File: config.mk
export PLATFORM = asap7
export DESIGN_NAME = wb_arbiter_2m
export DESIGN_NICKNAME = d
export VERILOG_FILES = /design/src/rtl/wb_arbiter_2m.sv
export SDC_FILE = /design/constraint.sdc
export NUM_CORES = 1
export LEC_CHECK = 0
export ABC_CLOCK_PERIOD_IN_PS = 350
export BUFFER_PORTS_ARGS = -buffer_cell BUFx2_ASAP7_75t_R
export CORE_ASPECT_RATIO = 0.6
export CORE_MARGIN = 1.5
export CORE_UTILIZATION = 38
export CORNER = TC
export CTS_CLUSTER_SIZE = 16
export DETAILED_ROUTE_END_ITERATION = 8
export PLACE_DENSITY_LB_ADDON = 0.15
export SKIP_CTS_REPAIR_TIMING = 1
export SLEW_MARGIN = 20
export SYNTH_ARGS = -nofsm -noshare
export SYNTH_HDL_FRONTEND = slang
export SYNTH_SLANG_ARGS = --single-unit
File: constraint.sdc
# times in ps, capacitances in fF
create_clock -name clk_i -period 350 [get_ports clk_i]
set_input_delay 0 -clock clk_i [delete_from_list [all_inputs] [get_ports clk_i]]
set_output_delay 0 -clock clk_i [all_outputs]
set_load 5 [all_outputs]
File: src/rtl/wb_arbiter_2m.sv
// ============================================================================
// Module   : wb_arbiter_2m
// Purpose  : Two-master to one-slave Wishbone classic arbiter with round-robin
//            grant and a per-cycle watchdog.
// Revision : 1.0
// ============================================================================
`default_nettype none

module wb_arbiter_2m #(
    parameter int unsigned TIMEOUT  = 16,
    parameter logic [31:0] ERR_DATA = 32'hDEADBEEF
) (
    input  logic        clk_i,
    input  logic        rst_i,

    input  logic        m0_stb_i,
    input  logic        m0_we_i,
    input  logic [29:0] m0_adr_i,
    input  logic [3:0]  m0_sel_i,
    input  logic [31:0] m0_dat_i,
    output logic [31:0] m0_dat_o,
    output logic        m0_ack_o,
    output logic        m0_err_o,

    input  logic        m1_stb_i,
    input  logic        m1_we_i,
    input  logic [29:0] m1_adr_i,
    input  logic [3:0]  m1_sel_i,
    input  logic [31:0] m1_dat_i,
    output logic [31:0] m1_dat_o,
    output logic        m1_ack_o,
    output logic        m1_err_o,

    output logic        s_stb_o,
    output logic        s_we_o,
    output logic [29:0] s_adr_o,
    output logic [3:0]  s_sel_o,
    output logic [31:0] s_dat_o,
    input  logic [31:0] s_dat_i,
    input  logic        s_ack_i,

    output logic [1:0]  gnt_o
);

    typedef enum logic [0:0] {
        ST_IDLE = 1'b0,
        ST_BUSY = 1'b1
    } state_t;

    localparam logic [7:0] c_tmo_last = 8'(TIMEOUT - 1);

    state_t      state_q, state_d;
    logic [1:0]  gnt_q,   gnt_d;
    logic        last_q,  last_d;
    logic [7:0]  cnt_q,   cnt_d;

    logic        w_busy;
    logic        w_sel_m1;
    logic        w_g_stb;
    logic        w_g_we;
    logic [29:0] w_g_adr;
    logic [3:0]  w_g_sel;
    logic [31:0] w_g_dat;
    logic        w_abort;
    logic        w_ack;
    logic        w_tmo;
    logic        w_pick_m1;

    // ------------------------------------------------------------------
    // Request mux from the granted master
    // ------------------------------------------------------------------
    assign w_busy   = (state_q == ST_BUSY);
    assign w_sel_m1 = gnt_q[1];

    always_comb begin
        w_g_stb = m0_stb_i;
        w_g_we  = m0_we_i;
        w_g_adr = m0_adr_i;
        w_g_sel = m0_sel_i;
        w_g_dat = m0_dat_i;
        if (w_sel_m1) begin
            w_g_stb = m1_stb_i;
            w_g_we  = m1_we_i;
            w_g_adr = m1_adr_i;
            w_g_sel = m1_sel_i;
            w_g_dat = m1_dat_i;
        end
    end

    // Termination causes; abort dominates, then ack beats the watchdog.
    assign w_abort = w_busy & ~w_g_stb;
    assign w_ack   = w_busy &  w_g_stb &  s_ack_i;
    assign w_tmo   = w_busy &  w_g_stb & ~s_ack_i & (cnt_q == c_tmo_last);

    // m0 wins unless m1 is the only requester or m0 held the last grant.
    assign w_pick_m1 = m1_stb_i & (~m0_stb_i | ~last_q);

    // ------------------------------------------------------------------
    // Next-state logic
    // ------------------------------------------------------------------
    always_comb begin
        state_d = state_q;
        gnt_d   = gnt_q;
        last_d  = last_q;
        cnt_d   = cnt_q;
        case (state_q)
            ST_IDLE: begin
                cnt_d = 8'd0;
                if (m0_stb_i | m1_stb_i) begin
                    state_d = ST_BUSY;
                    gnt_d   = w_pick_m1 ? 2'b10 : 2'b01;
                end
            end
            ST_BUSY: begin
                if (w_abort | w_ack | w_tmo) begin
                    state_d = ST_IDLE;
                    gnt_d   = 2'b00;
                    last_d  = w_sel_m1;
                    cnt_d   = 8'd0;
                end else begin
                    cnt_d   = cnt_q + 8'd1;
                end
            end
            default: begin
                state_d = ST_IDLE;
                gnt_d   = 2'b00;
                cnt_d   = 8'd0;
            end
        endcase
    end

    always_ff @(posedge clk_i or negedge rst_i) begin
        if (!rst_i) begin
            state_q <= ST_IDLE;
            gnt_q   <= 2'b00;
            last_q  <= 1'b1;
            cnt_q   <= 8'd0;
        end else begin
            state_q <= state_d;
            gnt_q   <= gnt_d;
            last_q  <= last_d;
            cnt_q   <= cnt_d;
        end
    end

    // ------------------------------------------------------------------
    // Output routing; everything is gated by BUSY so reset clears it at once
    // ------------------------------------------------------------------
    always_comb begin
        s_stb_o  = 1'b0;
        s_we_o   = 1'b0;
        s_adr_o  = 30'd0;
        s_sel_o  = 4'd0;
        s_dat_o  = 32'd0;
        m0_dat_o = 32'd0;
        m0_ack_o = 1'b0;
        m0_err_o = 1'b0;
        m1_dat_o = 32'd0;
        m1_ack_o = 1'b0;
        m1_err_o = 1'b0;
        if (w_busy) begin
            s_stb_o = w_g_stb & ~w_tmo;
            s_we_o  = w_g_we;
            s_adr_o = w_g_adr;
            s_sel_o = w_g_sel;
            s_dat_o = w_g_dat;
            if (w_sel_m1) begin
                m1_dat_o = w_tmo ? ERR_DATA : s_dat_i;
                m1_ack_o = w_ack;
                m1_err_o = w_tmo;
            end else begin
                m0_dat_o = w_tmo ? ERR_DATA : s_dat_i;
                m0_ack_o = w_ack;
                m0_err_o = w_tmo;
            end
        end
    end

    assign gnt_o = gnt_q;

endmodule

`default_nettype wire

File: asap7_excerpts/config.mk
# From asap7/config.mk (excerpt)
# The design's config.mk overrides what is set with ?=.
export DONT_USE_CELLS          = *x1p*_ASAP7* *xp*_ASAP7*
export DONT_USE_CELLS          += SDF* ICG*
export PLACE_DENSITY ?= 0.60
export MIN_ROUTING_LAYER       ?= M2
export MIN_CLK_ROUTING_LAYER   ?= M4
export MAX_ROUTING_LAYER       ?= M7
File: asap7_excerpts/tech.lef
# From asap7/lef/asap7_tech_1x_201209.lef (excerpt)
LAYER M2
  TYPE ROUTING ;
  DIRECTION HORIZONTAL ;
  WIDTH 0.018 ;
  PITCH 0.045 0.036 ;
END M2
LAYER M3
  TYPE ROUTING ;
  DIRECTION VERTICAL ;
  PITCH 0.036 ;
  WIDTH 0.018 ;
END M3
LAYER M4
  TYPE ROUTING ;
  DIRECTION HORIZONTAL ;
  PITCH 0.048 ;
  WIDTH 0.024 ;
END M4
LAYER M5
  TYPE ROUTING ;
  DIRECTION VERTICAL ;
  PITCH 0.048 ;
  WIDTH 0.024 ;
END M5
LAYER M6
  TYPE ROUTING ;
  DIRECTION HORIZONTAL ;
  PITCH 0.064 ;
  WIDTH 0.032 ;
END M6
LAYER M7
  TYPE ROUTING ;
  DIRECTION VERTICAL ;
  PITCH 0.064 ;
  WIDTH 0.032 ;
  TYPE ROUTING ;
  DIRECTION VERTICAL ;
END M7
# From asap7/lef/asap7sc7p5t_28_R_1x_220121a.lef (excerpt)
SITE asap7sc7p5t
  CLASS CORE ;
  SIZE 0.054 BY 0.270 ;
END asap7sc7p5t
File: asap7_excerpts/setRC.tcl
# From asap7/setRC.tcl (excerpt)
# kohm/um and fF/um, for estimates until the routed wires are extracted.
set_layer_rc -layer M2 -resistance 4.62311E-02 -capacitance 1.84542E-01
set_layer_rc -layer M3 -resistance 3.63251E-02 -capacitance 1.53955E-01
set_layer_rc -layer M4 -resistance 2.03083E-02 -capacitance 1.89434E-01
set_layer_rc -layer M5 -resistance 1.93005E-02 -capacitance 1.71593E-01
set_layer_rc -layer M6 -resistance 1.18619E-02 -capacitance 1.76146E-01
set_layer_rc -layer M7 -resistance 1.25311E-02 -capacitance 1.47030E-01
set_wire_rc -signal -resistance 3.23151E-02 -capacitance 1.73323E-01
set_wire_rc -clock -resistance 5.13971E-02 -capacitance 1.44549E-01
File: asap7_excerpts/cells.lib
/* Excerpt of the cell library that the flow read, with its values unchanged. It holds, for a
   selection of cell families, the type with the most total area after synthesis of run 1. Some
   cells of the worst setup path after layout of run 1 are included. Delay tables are given for some
   arcs of that path. The other tables are samples, cut to their first index points. Units and
   nominal conditions, the same in each file, are given once. Other cells, attributes and tables are
   omitted. */
/* asap7/lib/NLDM/asap7sc7p5t_AO_RVT_TT_nldm_211120.lib.gz */
library (asap7sc7p5t_AO_RVT_TT_nldm_211120) {
  delay_model : table_lookup;
  capacitive_load_unit (1,ff);
  leakage_power_unit : "1pW";
  time_unit : "1ps";
  voltage_unit : "1V";
  input_threshold_pct_fall : 50;
  input_threshold_pct_rise : 50;
  nom_temperature : 25;
  nom_voltage : 0.7;
  output_threshold_pct_fall : 50;
  output_threshold_pct_rise : 50;
  slew_lower_threshold_pct_fall : 10;
  slew_lower_threshold_pct_rise : 10;
  slew_upper_threshold_pct_fall : 90;
  slew_upper_threshold_pct_rise : 90;
  operating_conditions (PVT_0P7V_25C) {
    process : 1;
    temperature : 25;
    voltage : 0.7;
  }
  cell (AO21x1_ASAP7_75t_R) {
    area : 0.08748;
    leakage_power () {
      value : 121.333;
    }
    pin (Y) {
      direction : output;
      function : "(A1 * A2) + (B)";
    }
    pin (A1) {
      direction : input;
      capacitance : 0.556025;
      rise_capacitance : 0.556025;
      fall_capacitance : 0.547479;
    }
    pin (A2) {
      direction : input;
      capacitance : 0.57002;
      rise_capacitance : 0.57002;
      fall_capacitance : 0.56961;
    }
    pin (B) {
      direction : input;
      capacitance : 0.570737;
      rise_capacitance : 0.56451;
      fall_capacitance : 0.570737;
    }
  }
}
/* asap7/lib/NLDM/asap7sc7p5t_INVBUF_RVT_TT_nldm_220122.lib.gz */
library (asap7sc7p5t_INVBUF_RVT_TT_nldm_211120) {
  lu_table_template (delay_template_7x7_x1) {
    variable_1 : input_net_transition;
    variable_2 : total_output_net_capacitance;
  }
  cell (BUFx2_ASAP7_75t_R) {
    area : 0.0729;
    leakage_power () {
      value : 136.426;
    }
    pin (Y) {
      direction : output;
      function : "A";
      timing () {
        related_pin : "A";
        timing_sense : positive_unate;
        timing_type : combinational;
        cell_fall (delay_template_7x7_x1) {
          index_1 ("5, 10, 20, 40, 80, 160, 320");
          index_2 ("1.44, 2.88, 5.76, 11.52, 23.04, 46.08, 92.16");
          values ( \
            "18.469, 21.5177, 26.7805, 36.4587, 55.2937, 92.8053, 167.651", \
            "20.1543, 23.2247, 28.4881, 38.1668, 57.0363, 94.5265, 169.396", \
            "23.8343, 26.8191, 32.0155, 41.7962, 60.6564, 98.2173, 173.081", \
            "30.2713, 33.4216, 38.7057, 48.4234, 67.1997, 104.667, 179.54", \
            "39.1506, 42.5447, 48.1008, 57.9234, 76.8625, 114.324, 189.127", \
            "51.4428, 55.2048, 61.1634, 71.2342, 90.1515, 127.804, 202.553", \
            "67.8243, 72.1925, 78.8022, 89.4095, 108.375, 145.638, 220.33" \
          );
        }
      }
    }
    pin (A) {
      direction : input;
      capacitance : 0.534279;
      rise_capacitance : 0.534279;
      fall_capacitance : 0.53423;
    }
  }
}
/* asap7/lib/NLDM/asap7sc7p5t_OA_RVT_TT_nldm_211120.lib.gz */
library (asap7sc7p5t_OA_RVT_TT_nldm_211120) {
  cell (OA21x2_ASAP7_75t_R) {
    area : 0.10206;
    leakage_power () {
      value : 177.822;
    }
    pin (Y) {
      direction : output;
      function : "(A1 * B) + (A2 * B)";
    }
    pin (A1) {
      direction : input;
      capacitance : 0.554684;
      rise_capacitance : 0.547145;
      fall_capacitance : 0.554684;
    }
    pin (A2) {
      direction : input;
      capacitance : 0.584891;
      rise_capacitance : 0.583924;
      fall_capacitance : 0.584891;
    }
    pin (B) {
      direction : input;
      capacitance : 0.572654;
      rise_capacitance : 0.572654;
      fall_capacitance : 0.565111;
    }
  }
}
/* asap7/lib/NLDM/asap7sc7p5t_SEQ_RVT_TT_nldm_220123.lib */
library (asap7sc7p5t_SEQ_RVT_TT_nldm_220123) {
  cell (DFFASRHQNx1_ASAP7_75t_R) {
    area : 0.37908;
    leakage_power () {
      value : 288.555;
    }
    pin (QN) {
      direction : output;
      function : "IQN";
    }
    pin (CLK) {
      direction : input;
      capacitance : 0.462899;
      rise_capacitance : 0.462899;
      fall_capacitance : 0.461096;
    }
    pin (D) {
      direction : input;
      capacitance : 0.561679;
      rise_capacitance : 0.561679;
      fall_capacitance : 0.558755;
    }
    pin (RESETN) {
      direction : input;
      capacitance : 0.73979;
      rise_capacitance : 0.73979;
      fall_capacitance : 0.737324;
    }
    pin (SETN) {
      direction : input;
      capacitance : 1.07945;
      rise_capacitance : 1.07724;
      fall_capacitance : 1.07945;
    }
    ff (IQN,IQNN) {
      clear : "!SETN";
      clocked_on : "CLK";
      next_state : "!D";
      preset : "!RESETN";
    }
  }
}
/* asap7/lib/NLDM/asap7sc7p5t_SIMPLE_RVT_TT_nldm_211120.lib.gz */
library (asap7sc7p5t_SIMPLE_RVT_TT_nldm_211120) {
  lu_table_template (delay_template_7x7_x1) {
    variable_1 : input_net_transition;
    variable_2 : total_output_net_capacitance;
  }
  power_lut_template (power_template_7x7_x1) {
    variable_1 : input_transition_time;
    variable_2 : total_output_net_capacitance;
  }
  cell (AND2x2_ASAP7_75t_R) {
    area : 0.08748;
    leakage_power () {
      value : 149.786;
    }
    pin (Y) {
      direction : output;
      function : "(A * B)";
      internal_power () {
        related_pin : "B";
        rise_power (power_template_7x7_x1) {
          index_1 ("5, 10, 20");
          index_2 ("1.44, 2.88, 5.76");
          values ( \
            "0.175097, 0.183024, 0.191141", \
            "0.171715, 0.179555, 0.187858", \
            "0.165623, 0.170173, 0.177414" \
          );
        }
      }
    }
    pin (A) {
      direction : input;
      capacitance : 0.483326;
      rise_capacitance : 0.483326;
      fall_capacitance : 0.470103;
    }
    pin (B) {
      direction : input;
      capacitance : 0.526322;
      rise_capacitance : 0.526025;
      fall_capacitance : 0.526322;
    }
  }
  cell (AND3x2_ASAP7_75t_R) {
    area : 0.10206;
    pin (Y) {
      direction : output;
      function : "(A * B * C)";
      timing () {
        related_pin : "B";
        timing_sense : positive_unate;
        timing_type : combinational;
        cell_fall (delay_template_7x7_x1) {
          index_1 ("5, 10, 20, 40, 80, 160, 320");
          index_2 ("1.44, 2.88, 5.76, 11.52, 23.04, 46.08, 92.16");
          values ( \
            "16.9553, 19.8918, 25.0003, 34.5848, 53.4167, 90.9173, 165.796", \
            "18.847, 21.6752, 26.7911, 36.3883, 55.2168, 92.7217, 167.61", \
            "22.4304, 25.3431, 30.47, 39.9331, 58.9039, 96.4113, 171.303", \
            "28.5514, 31.5781, 36.7727, 46.3857, 65.224, 102.691, 177.595", \
            "36.8489, 40.1069, 45.4932, 55.1912, 74.0756, 111.565, 186.444", \
            "48.0033, 51.6298, 57.3868, 67.2389, 86.1811, 123.704, 198.552", \
            "62.7836, 66.9423, 73.2449, 83.6637, 102.634, 140.023, 215.046" \
          );
        }
      }
    }
    pin (A) {
      direction : input;
      capacitance : 0.590458;
      rise_capacitance : 0.589166;
      fall_capacitance : 0.590458;
    }
    pin (B) {
      direction : input;
      capacitance : 0.550805;
      rise_capacitance : 0.550805;
      fall_capacitance : 0.539369;
    }
    pin (C) {
      direction : input;
      capacitance : 0.584114;
      rise_capacitance : 0.584114;
      fall_capacitance : 0.571866;
    }
  }
  cell (OR3x1_ASAP7_75t_R) {
    area : 0.08748;
    pin (Y) {
      direction : output;
      function : "(A) + (B) + (C)";
      timing () {
        related_pin : "A";
        timing_sense : positive_unate;
        timing_type : combinational;
        cell_fall (delay_template_7x7_x1) {
          index_1 ("5, 10, 20, 40, 80, 160, 320");
          index_2 ("0.72, 1.44, 2.88, 5.76, 11.52, 23.04, 46.08");
          values ( \
            "25.7458, 29.3404, 35.2803, 45.5561, 64.7056, 102.143, 176.808", \
            "26.7856, 30.3813, 36.3023, 46.604, 65.7187, 103.179, 177.828", \
            "29.6559, 33.2429, 39.1567, 49.4658, 68.614, 106.062, 180.722", \
            "35.1281, 38.7962, 44.7739, 55.0552, 74.2353, 111.694, 186.353", \
            "43.2963, 47.0516, 53.1983, 63.8639, 83.2008, 120.714, 195.362", \
            "55.0486, 59.0514, 65.3853, 75.8466, 95.5756, 133.269, 208.129", \
            "72.1277, 76.5694, 83.3569, 94.335, 113.851, 151.605, 226.904" \
          );
        }
      }
    }
    pin (A) {
      direction : input;
      capacitance : 0.591509;
      rise_capacitance : 0.591509;
      fall_capacitance : 0.589412;
    }
    pin (B) {
      direction : input;
      capacitance : 0.553062;
      rise_capacitance : 0.541743;
      fall_capacitance : 0.553062;
    }
    pin (C) {
      direction : input;
      capacitance : 0.553348;
      rise_capacitance : 0.540973;
      fall_capacitance : 0.553348;
    }
  }
}
# Yosys cells after proc, flatten, opt, wreduce, memory -nomap -nowiden

Index checks and enable logic that the tools add are counted.

Add/subtract/negate cells: 1
Equality and inequality tests: 3
Multiplexer cells: 32
Bitwise logic cells: 17
Reductions and logical operators: 2

Operators with widths:

| cell                                                            | count |
|---|---|
| 32-bit 2-to-1 mux                                               | 7 |
| 30-bit 2-to-1 mux                                               | 2 |
| 8-bit case mux with 2 select lines                              | 1 |
| 1-bit 2-to-1 mux                                                | 14 |
| 8-bit by 1-bit adder with 8-bit output, second input constant   | 1 |
| 8-bit by 4-bit == test with 1-bit output, second input constant | 1 |
| 4-bit 2-to-1 mux                                                | 2 |
| 8-bit 2-to-1 mux                                                | 1 |
| 1-bit AND                                                       | 7 |
| 2-bit 2-to-1 mux                                                | 3 |
| 1-bit NOT                                                       | 6 |
| 1-bit OR                                                        | 4 |
| 2-bit case mux with 2 select lines                              | 1 |
| 2-bit AND reduction                                             | 2 |
| 2-bit by 1-bit != test with 1-bit output, second input constant | 1 |
| 2-bit != test, second input constant                            | 1 |
| 1-bit case mux with 2 select lines                              | 1 |

Register bits after elaboration: 12
Input bits: 171
Output and inout bits: 138
Word-level logic and storage cells: 59

# Longest topological paths before layout

Gate-level depths: netlist of run 1.

Depth in word-level cells: 7
Gate-level depth with buffers: 7
Mapped depth without buffers: 4

# Worst setup path after synthesis of run 1

OpenSTA, ideal clock, no wires.

Path type: flip-flop to output port
From: reg cnt_q[0]
To: out m0_dat_o[14]
Arrival: 281.9 ps
Required time: 350.0 ps
Setup slack: 68.1 ps
Cell stages (with the launch flop): 7
Buffers on the path: 2
Cell sequence: DFFASRHQNx1 OR4x1 BUFx6f OR3x1 OR4x2 BUFx6f AND3x2

Longest elaborated chain between the ends: 5

RTL lines:

| element                                  | line | RTL |
|---|---|---|
| start, declared                          | 55   | `logic [7:0] cnt_q, cnt_d;` |
| start signal, assigned                   | 142  | `cnt_q <= cnt_d;` |
| 8-bit by 4-bit == test with 1-bit output | 93   | `assign w_tmo = w_busy & w_g_stb & ~s_ack_i & (cnt_q == c_tmo_last);` |
| 1-bit AND                                | 93   |  |
| 32-bit 2-to-1 mux                        | 172  | `m0_dat_o = w_tmo ? ERR_DATA : s_dat_i;` |
| 32-bit 2-to-1 mux                        | 167  | `if (w_sel_m1) begin` |
| 32-bit 2-to-1 mux                        | 161  | `if (w_busy) begin` |
| end, declared                            | 21   | `output logic [31:0] m0_dat_o,` |

No other way between the ends.

# Final worst setup path of run 1

From: reg cnt_q[2]
To: out m0_dat_o[14]

The elaborated chain is that of the path after synthesis.

# Cells and area after synthesis of run 1, for the excerpt's cell types

Cells by type:

| cell type        | count | total area (sq um) |
|---|---|---|
| AND2x2           | 142   | 12.422 |
| AO21x1           | 71    | 6.211 |
| OA21x2           | 48    | 4.899 |
| DFFASRHQNx1      | 12    | 4.549 |
| BUFx2            | 32    | 2.333 |
| AND3x2           | 9     | 0.919 |
| OR3x1            | 5     | 0.437 |
| other types (18) | 53    | 5.176 |
| total            | 372   | 36.946 |

# Slew, load and delay along the final worst setup path of run 1

Extracted parasitics: loads include the wires, and delays are computed at the effective capacitance, not at the whole load.

Path type: flip-flop to output port
Clock arrival at the launching flip-flop: 48.7 ps

Arc by arc:

| cell type   | arc       | transitions  | input wire delay (ps) | input transition (ps) | fanout | output load (fF) | arc delay (ps) |
|---|---|---|---|---|---|---|---|
| DFFASRHQNx1 | CLK to QN | rise to fall | 0.0                   | 17.3                  | 3      | 2.82             | 70.8 |
| OR4x1       | B to Y    | fall to fall | 0.4                   | 38.2                  | 3      | 2.70             | 51.5 |
| OR3x1       | A to Y    | fall to fall | 0.1                   | 28.3                  | 5      | 4.29             | 46.0 |
| OR4x2       | C to Y    | fall to fall | 0.9                   | 37.7                  | 9      | 7.04             | 64.9 |
| AND3x2      | B to Y    | fall to fall | 2.4                   | 41.0                  | 1      | 0.58             | 26.9 |
| BUFx2       | A to Y    | fall to fall | 0.0                   | 9.5                   | 1      | 5.57             | 27.6 |

Arrival: 340.9 ps
Required time: 350.0 ps
Setup slack: 9.1 ps

==> metrics, run 1 <==
WP data arrival 341 ps; P per Cell Area 14,850 mW/mm²; Final Hold Vio Count 0; vias per cell 6.400; M2 Routed Length 485 µm; DRC errors left 0; Worst Setup Slack, final 9.097 ps; Sequential Power Share 0.052; buffers added on ports 308; endpoints failing setup 0; clk root buf BUFx4; # rows 27; Net Sw Frac 0.5303; CP Class reg -> out; ant diodes 0; Gate Count Post-Synth 372; fin. max-slew vios 0; grt ovf 0; flops & latches, synth 12; Avg Cell Area, Syn 0.09932 µm²; Antenna Nets Post-Route 0; Synth cell types 25; commonest non-fill, non-tap cell in the layout BUFx2; fmax 2.933 GHz; sw power 0.4776 mW; Final #Nets 848; TritonRoute pass-1 iters 4; fraction of layout cells with a size suffix above 1 0.7944; worst endpoint required time 350 ps; Starting DRT DRC Count 108; final WL 1679 µm; worst clock skew 1.866 ps; Lkg Pwr 59.43 nW; yosys warns 1; max layer used M6; pre-CTS setup slack 51.81 ps; largest net degree at the start of global routing 71; worst vdd ir 0.004095 V; Main synth FF type DFFASRHQNx1; Crit. End Element output pin; Die Wd 15.73 µm; Die ar. 167.3 µm²; most frequent cells in the layout BUFx2 (314), AND2x2 (142), AO21x1 (71); Worst-Margin Slew 175.9 ps; crit path max fanout 9; CTS tree done; Num CTS Buffers 3; htree depth 1; wire length on M4 344 µm; FFs w/ async S/R, synth 1.000; initial core utilization 0.3994; Routed wire per std cell 2.300 µm; clock sink total 12; clock power share 0.043; # IOs 309; Netlist Area Pre-Place 36.95 µm²; Clk pin slew, worst setup/hold paths 17 ps; Placed Instance Area 59.27 µm²; cell area after layout 60.64 µm²; clk buf depth 2; Internal 0.4230 mW; global-route usage over all layers 0.1126; first-pass GRT wire length 2384 µm; via count 4,672; Clock Latency Late Sink 49 ps; GP Congestion 0.6330; nature of the critical path startpoint flop; Min-Delay Path Class in -> reg; Core Box Area 92.51 µm²; routed wl M3 612 µm; outcome finished clean; Max transition margin 0.4504; fill count 529; min cycle time layout 340.9 ps; post-DP HPWL 1429 µm; Die Y 10.64 µm; sequential area share after synthesis 0.1231; fin crit share 0.9740; maxcap violations 0; area growth from synthesis to layout 64.13%; combinational fraction of design power 0.905; vias in the first global route 4,462
[layer usage]
metal / up-vias / GRT usage
M2: 2174 / 0.1898
M3: 460 / 0.1836
M4: 193 / 0.1047
M1: 1843 / -
M6: 0 / 0.001511
M7: - / 0
M5: 2 / 0.08603
[registers in the layout (all words and copies together) (netlist names)]
name / flops
last_q: 1
state_q: 1
gnt_o: 2
cnt_q: 8
[final timing paths]
kind	from	to	slack [ps]	depth (start not counted)
worst min-delay path	m1_stb_i	state_q	2	3
worst min register to register	cnt_q[3]	cnt_q[3]	73	2
worst max register to register	cnt_q[2]	cnt_q[7]	83	5
max in group asynchronous	rst_i	last_q	298	5
min in group asynchronous	rst_i	cnt_q[6]	13	5
worst max-delay path	cnt_q[2]	m0_dat_o[14]	9	5
[stage by stage]
step                      hold slack [ps]  power [mW]    util  std cells  setup TNS, ps
final                               1.960      0.9007  0.6555        730              0
after global routing                2.090      0.9345  0.6555        730        -0.4805
after CTS                          -48.63      0.9020  0.6459        719         -36.20
after detailed placement            6.400      0.8611  0.6407        715              0
after global placement              5.793      0.8575  0.6407        715              0
after floorplan                    -26.67      0.6714       -        383              0
[critical path: stages (launching register included)]
cell         delay [ps]
DFFASRHQNx1          71
OR4x1                52
OR3x1                46
OR4x2                65
AND3x2               27
BUFx2                28
[cell usage after synthesis, drive strengths merged, types with 3 or more instances]
cell type  instances  area (µm²)
XOR2               3      0.4811
BUF               37       2.887
INV                5      0.2187
OA21              48       4.899
OR4                3      0.3208
OR3                5      0.4374
NAND2              4      0.3499
AND4               3      0.3062
DFFASRHQN         12       4.549
AO21              71       6.211
AND2             143       12.57
AND3              26       2.406
[power groups by stage]
stage               Clock [mW]  Combinational, mW  Sequential (mW)
floorplan                    0              0.630           0.0414
global placement             0              0.811           0.0469
detailed placement           0              0.814           0.0471
CTS                     0.0401              0.815           0.0464
global route            0.0416              0.846           0.0474
finish                  0.0391              0.815           0.0468
[cell families (layout without fill, tap and decap cells)]
kind of cell | count (synthesis) | in the layout | synth area share
compound gates | 124 | 124 | 0.3181
flops | 12 | 12 | 0.1231
buf+inv | 42 | 334 | 0.08406
other cells | 1 | 12 | 0.001184
simple gates | 190 | 191 | 0.4605
xor+xnor | 3 | 3 | 0.01302
[cell type report]
| class | instances | area, µm² | area share |
|---|---|---|---|
| clock buffer | 4 | 0.4811 | 0.007935 |
| multi-input combinational | 318 | 29.35 | 0.4840 |
| tap | 54 | 1.575 | 0.02597 |
| inverter | 5 | 0.2479 | 0.004088 |
| sequential | 12 | 4.549 | 0.07502 |
| timing repair buffer | 325 | 23.91 | 0.3943 |
| tie | 12 | 0.5249 | 0.008656 |
Note: power is estimated with default switching activity, not from simulation.
==> inputs of run 2 (changes only) <==
--- a/config.mk
+++ b/config.mk
@@ -5,11 +5,12 @@
 export SDC_FILE = /design/constraint.sdc
 export NUM_CORES = 1
 export LEC_CHECK = 0
+export ABC_AREA = 1
 export ABC_CLOCK_PERIOD_IN_PS = 350
 export BUFFER_PORTS_ARGS = -buffer_cell BUFx2_ASAP7_75t_R
 export CORE_ASPECT_RATIO = 0.6
 export CORE_MARGIN = 1.5
-export CORE_UTILIZATION = 38
+export CORE_UTILIZATION = 35
 export CORNER = TC
 export CTS_CLUSTER_SIZE = 16
 export DETAILED_ROUTE_END_ITERATION = 8
==> metrics, run 2 <==
outcome finished, violations left; violated checks negative setup slack; largest net degree at the start of global routing 101; wire length on M4 348 µm; Worst Setup Slack, final -14.04 ps; M2 Routed Length 490 µm; clock sink total 12; Crit-path slowest cell DFFASRHQNx1; largest register by flop count cnt_q; htree depth 1; CP Class reg -> out; Clk pin slew, worst setup/hold paths 18 ps; ant diodes 0; Gate Count Post-Synth 246; Min-Delay Path Class in -> reg; worst clock skew 1.680 ps; DRC errors left 0; CTS tree done; launching point of the worst reg2reg path gnt_o[1]; Antenna Nets Post-Route 0; Max transition margin 0.3111; clk buf depth 2; clk root buf BUFx4; Largest delay share family, worst path flip-flops; worst min-delay path startpoint s_ack_i; Largest stage delay, worst path 86 ps; first-pass GRT wire length 2302 µm; fill count 484; worst vdd ir 0.004249 V; Starting DRT DRC Count 91; routed wl M3 633 µm; multi-input logic area 22.19 µm²; cell area after layout 53.68 µm²; Reg area 4.549 µm²; Die Wd 14.96 µm; Adder-Cell Fraction of Synth Area 0; worst endpoint required time 350 ps; Die ar. 152.2 µm²; WP data arrival 364 ps; Reg2Reg Depth 7; largest family of logic cells by synthesized area compound AO/OA/AOI/OAI gates; leading area contributor after synthesis AO22x1; post-route insts no fill 608; maxcap violations 0; hold depth 5; area growth from synthesis to layout 78.83%; Synth top area share 0.2929; setup TNS -438.7 ps; grt ovf 0; Crit. End Element output pin; buffers added on ports 308; FFs w/ async S/R, synth 1.000; flops & latches, synth 12; crit path max fanout 100; fin. max-slew vios 0; fin crit share 1.040; GP Congestion 0.7059; crit-path cells INVx6, NOR2x1, BUFx6f, AO22x2, BUFx2; r2r setup slk 76 ps; post-synthesis compound-gate area fraction 0.4973; sequential area share after synthesis 0.1515; post-DP HPWL 1404 µm; Placed Instance Area 52.46 µm²; most frequent cells in the layout BUFx2 (314), AO22x1 (62), OA21x2 (49); P per Cell Area 17,930 mW/mm²; Post-synth top cells AO22x1 (67), OA21x2 (49), BUFx2 (20); Die Y 10.17 µm; Final #Nets 728; endpoints failing setup 49; Clock Latency Late Sink 49 ps; via count 4,218; Main synth FF type DFFASRHQNx1; initial core utilization 0.3583; Final Power 0.9624 mW; top cells by area, synth AO22x1 (29%), OA21x2 (17%), DFFASRHQNx1 (15%), AND3x1 (5.5%), NOR2x1 (5.2%); Core Box Area 83.78 µm²; dpl cells 596; Lkg Pwr 47.62 nW; Avg Cell Area, Syn 0.1220 µm²; most common cell in the netlist AO22x1; fraction of layout cells with a size suffix above 1 0.7230; Synth cell types 25; Netlist Area Pre-Place 30.02 µm²; Routed wire per std cell 2.711 µm; Hold EP last_q; final WL 1648 µm; fmax 2.747 GHz; xor and xnor fraction of the mapped netlist area 0.03740; global-route usage over all layers 0.1229; worst reg2reg path endpoint state_q; max reg flops 8; # rows 26; Simple-Gate Fraction of Synth Area 0.2001; nature of the critical path startpoint flop; Num CTS Buffers 3; # IOs 309; min cycle time layout 364.0 ps; sum of buffers and inverters on the critical path 3; commonest non-fill, non-tap cell in the layout BUFx2; TritonRoute pass-1 iters 4; Final Hold Vio Count 0; vias per cell 6.938; yosys warns 1; pre-CTS setup slack 53.24 ps; Worst-Margin Slew 220.5 ps; vias in the first global route 3,744
run 2: changes by cell type after synthesis, sizes merged, moves of 5 or more:
cell	change
BUF	-9
AND2	-138
NOR2	+17
AO21	-70
NAND2	+9
AND3	-7
INV	+5
AO22	+67
run 2: cells by family (layout without fill, tap and decap cells):
group	Yosys count	in the layout
flip-flops	12	12
AND/OR/NAND/NOR	62	62
AO/OA/AOI/OAI	126	126
other	1	12
buffers and inverters	38	337
XOR/XNOR	7	7
run 2: worst max-delay path by stage:
| stage | from | endpoint | slack [ps] | cells past startpoint |
|---|---|---|---|---|
| 2_1_floorplan | gnt_o[1] | m0_dat_o[10] | 89 | 9 |
| 3_3_place_gp | gnt_o[1] | m0_dat_o[17] | 64 | 6 |
| 3_5_place_dp | gnt_o[1] | m1_dat_o[29] | 53 | 6 |
| 4_1_cts | gnt_o[1] | m1_dat_o[29] | -1 | 6 |
| 5_1_grt | gnt_o[1] | s_adr_o[15] | -2 | 5 |
| 6_report | gnt_o[1] | s_sel_o[3] | -14 | 5 |
run 2: metrics by stage:
| step | hold slack [ps] | utilization |
|---|---|---|
| final | 4.799 | 0.6408 |
| after global routing | 6.999 | 0.6408 |
| after CTS | -48.45 | 0.6319 |
| after detailed placement | 6.801 | 0.6262 |
| after global placement | 6.578 | 0.6262 |
| after floorplan | -26.67 | - |
run 2: area by class of cell:
class / count / area share
tie cells: 12 / 0.009777
inverters: 10 / 0.009506
well taps: 52 / 0.02825
flip-flops and latches: 12 / 0.08474
clock buffers: 4 / 0.008963
multi-input cells: 195 / 0.4134
repair buffers: 323 / 0.4454
run 2: layer usage:
| layer | GRT usage | part of all wire | vias to the layer above |
|---|---|---|---|
| M6 | 0 | 0 | 2 |
| M5 | 0.06753 | 0.11 | 2 |
| M4 | 0.1105 | 0.21 | 173 |
| M1 | - | - | 1526 |
| M2 | 0.2288 | 0.30 | 2032 |
| M3 | 0.2051 | 0.38 | 483 |
| M7 | 0 | 0 | - |
run 2: tightest hold or removal path: stages:
cell     delay, ps
BUFx2           13
BUFx2           23
OAI21x1         11
OAI21x1         11
OAI21x1         10
run 2: power by group:
part	switching, mW	internal, mW
clock network	0.0145	0.0249
logic	0.544	0.323
registers	0.0137	0.0424
total	0.572	0.390
==> inputs of run 3 (changes only) <==
--- a/config.mk
+++ b/config.mk
@@ -5,7 +5,7 @@
 export SDC_FILE = /design/constraint.sdc
 export NUM_CORES = 1
 export LEC_CHECK = 0
-export ABC_AREA = 1
+export ABC_AREA = 0
 export ABC_CLOCK_PERIOD_IN_PS = 350
 export BUFFER_PORTS_ARGS = -buffer_cell BUFx2_ASAP7_75t_R
 export CORE_ASPECT_RATIO = 0.6
==> metrics, run 3 (synthesis results as in run 1) <==
outcome finished clean; GP Congestion 0.6008; area growth from synthesis to layout 64.64%; commonest non-fill, non-tap cell in the layout BUFx2; CP Class reg -> out; worst vdd ir 0.003936 V; worst endpoint required time 350 ps; setup TNS 0 ps; largest register by flop count cnt_q; WP data arrival 340 ps; Die Wd 16.26 µm; P per Cell Area 14,800 mW/mm²; # IOs 309; fill count 680; worst hold slack 1.459 ps; Routed wire per std cell 2.181 µm; max reg flops 8; crit path max fanout 9; post-DP HPWL 1346 µm; Largest delay share family, worst path simple AND/OR/NAND/NOR gates; Die Y 10.96 µm; Crit. End Element output pin; Num CTS Buffers 3; Lkg Pwr 59.56 nW; fraction of layout cells with a size suffix above 1 0.7956; Largest stage delay, worst path 73 ps; Internal 0.4247 mW; combinational fraction of design power 0.906; sum of buffers and inverters on the critical path 1; Final Hold Vio Count 0; sw power 0.4754 mW; Worst-Margin Slew 120.6 ps; buffers added on ports 308; endpoints failing setup 0; via count 4,677; CTS tree done; Reg area 4.549 µm²; vias in the first global route 4,551; most frequent cells in the layout BUFx2 (314), AND2x2 (142), AO21x1 (71); clock power share 0.043; post-route insts no fill 733; TritonRoute pass-1 iters 3; fmax 2.942 GHz; vias per cell 6.381; dpl cells 719; initial core utilization 0.3567; Starting DRT DRC Count 160; clk root buf BUFx4; crit-path cells OR4x1, OR3x2, OR4x2, AND3x2, BUFx2; Net Sw Frac 0.5281; Clock Latency Late Sink 49 ps; DRC errors left 0; Die ar. 178.2 µm²; Final #Nets 847; Crit-path slowest cell DFFASRHQNx1; grt ovf 0; Antenna Nets Post-Route 0; first-pass GRT wire length 2328 µm; # rows 29; clock sink total 12; nature of the critical path startpoint flop; multi-input logic area 29.36 µm²; ant diodes 0; Sequential Power Share 0.052; clk buf depth 2; min cycle time layout 339.9 ps; global-route usage over all layers 0.1012; final WL 1599 µm; largest net degree at the start of global routing 71; Min-Delay Path Class in -> reg; Core Box Area 103.6 µm²; Clk pin slew, worst setup/hold paths 17 ps; fin crit share 0.9712; worst clock skew 2.148 ps; fin. max-slew vios 0; maxcap violations 0; htree depth 1; Max transition margin 0.6233
[run 3: cell count changes in the layout (fill, tap and decap cells not counted), moves of 3 or more]
| cell | before | now |
|---|---|---|
| AND2x2 | 5 | 142 |
| AO21x1 | 1 | 71 |
| AO22x1 | 62 | 0 |
| NOR2x1 | 18 | 2 |
| AND3x2 | 0 | 9 |
| INVx1 | 9 | 3 |
| AO22x2 | 5 | 0 |
| NAND2x1 | 9 | 4 |
| NAND2x2 | 4 | 0 |
| OAI21x1 | 6 | 2 |
| XNOR2x2 | 4 | 0 |
| OR3x1 | 1 | 4 |
| OR4x1 | 0 | 3 |
[run 3: cell type report]
cell class | instances | area share
tie | 12 | 0.008629
tap | 58 | 0.02780
sequential | 12 | 0.07478
inverter | 5 | 0.004075
clock buffer | 4 | 0.007910
timing repair buffer | 324 | 0.3941
multi-input combinational | 318 | 0.4827
[run 3: through the flow]
step / worst slack [ps] / util / power, mW / area, µm²
2_1_floorplan: 68.07 / - / 0.6714 / 37.43
3_3_place_gp: 53.69 / 0.5744 / 0.8591 / 59.50
3_5_place_dp: 48.65 / 0.5744 / 0.8631 / 59.50
4_1_cts: -7.139 / 0.5790 / 0.9034 / 59.98
5_1_grt: -0.9492 / 0.5872 / 0.9357 / 60.83
6_report: 10.10 / 0.5872 / 0.9002 / 60.83
[run 3: path summary, 6_finish.rpt]
kind	from	end	slack [ps]	depth (start not counted)
min in group asynchronous	rst_i	gnt_o[0]	15	5
worst max register to register	cnt_q[1]	cnt_q[7]	80	5
worst min-delay path	m1_stb_i	state_q	1	3
worst max-delay path	cnt_q[1]	m0_dat_o[29]	10	5
worst min register to register	cnt_q[3]	cnt_q[3]	70	2
max in group asynchronous	rst_i	last_q	299	5
[run 3: metal layers]
| layer | wire [µm] | global-route usage | vias to the layer above |
|---|---|---|---|
| M6 | 0 | 0 | 2 |
| M3 | 626 | 0.1724 | 414 |
| M1 | - | - | 1841 |
| M2 | 480 | 0.1712 | 2210 |
| M4 | 270 | 0.08218 | 208 |
| M5 | 221 | 0.08022 | 2 |
| M7 | 0 | 0 | - |
[run 3: worst min-delay path, delay by kind of cell]
| family | cells | cell delay, ps |
|---|---|---|
| and+or+nand+nor | 1 | 24 |
| buffers and inverters | 1 | 21 |
| AOI/OAI and AO/OA | 1 | 19 |
[run 3: power by group through the flow]
stage	Clock, mW	Combinational, mW	Sequential (mW)
final	0.0384	0.815	0.0464
after detailed placement	0	0.816	0.0470
after CTS	0.0390	0.818	0.0465
after floorplan	0	0.630	0.0414
after global placement	0	0.812	0.0471
after global routing	0.0407	0.848	0.0470
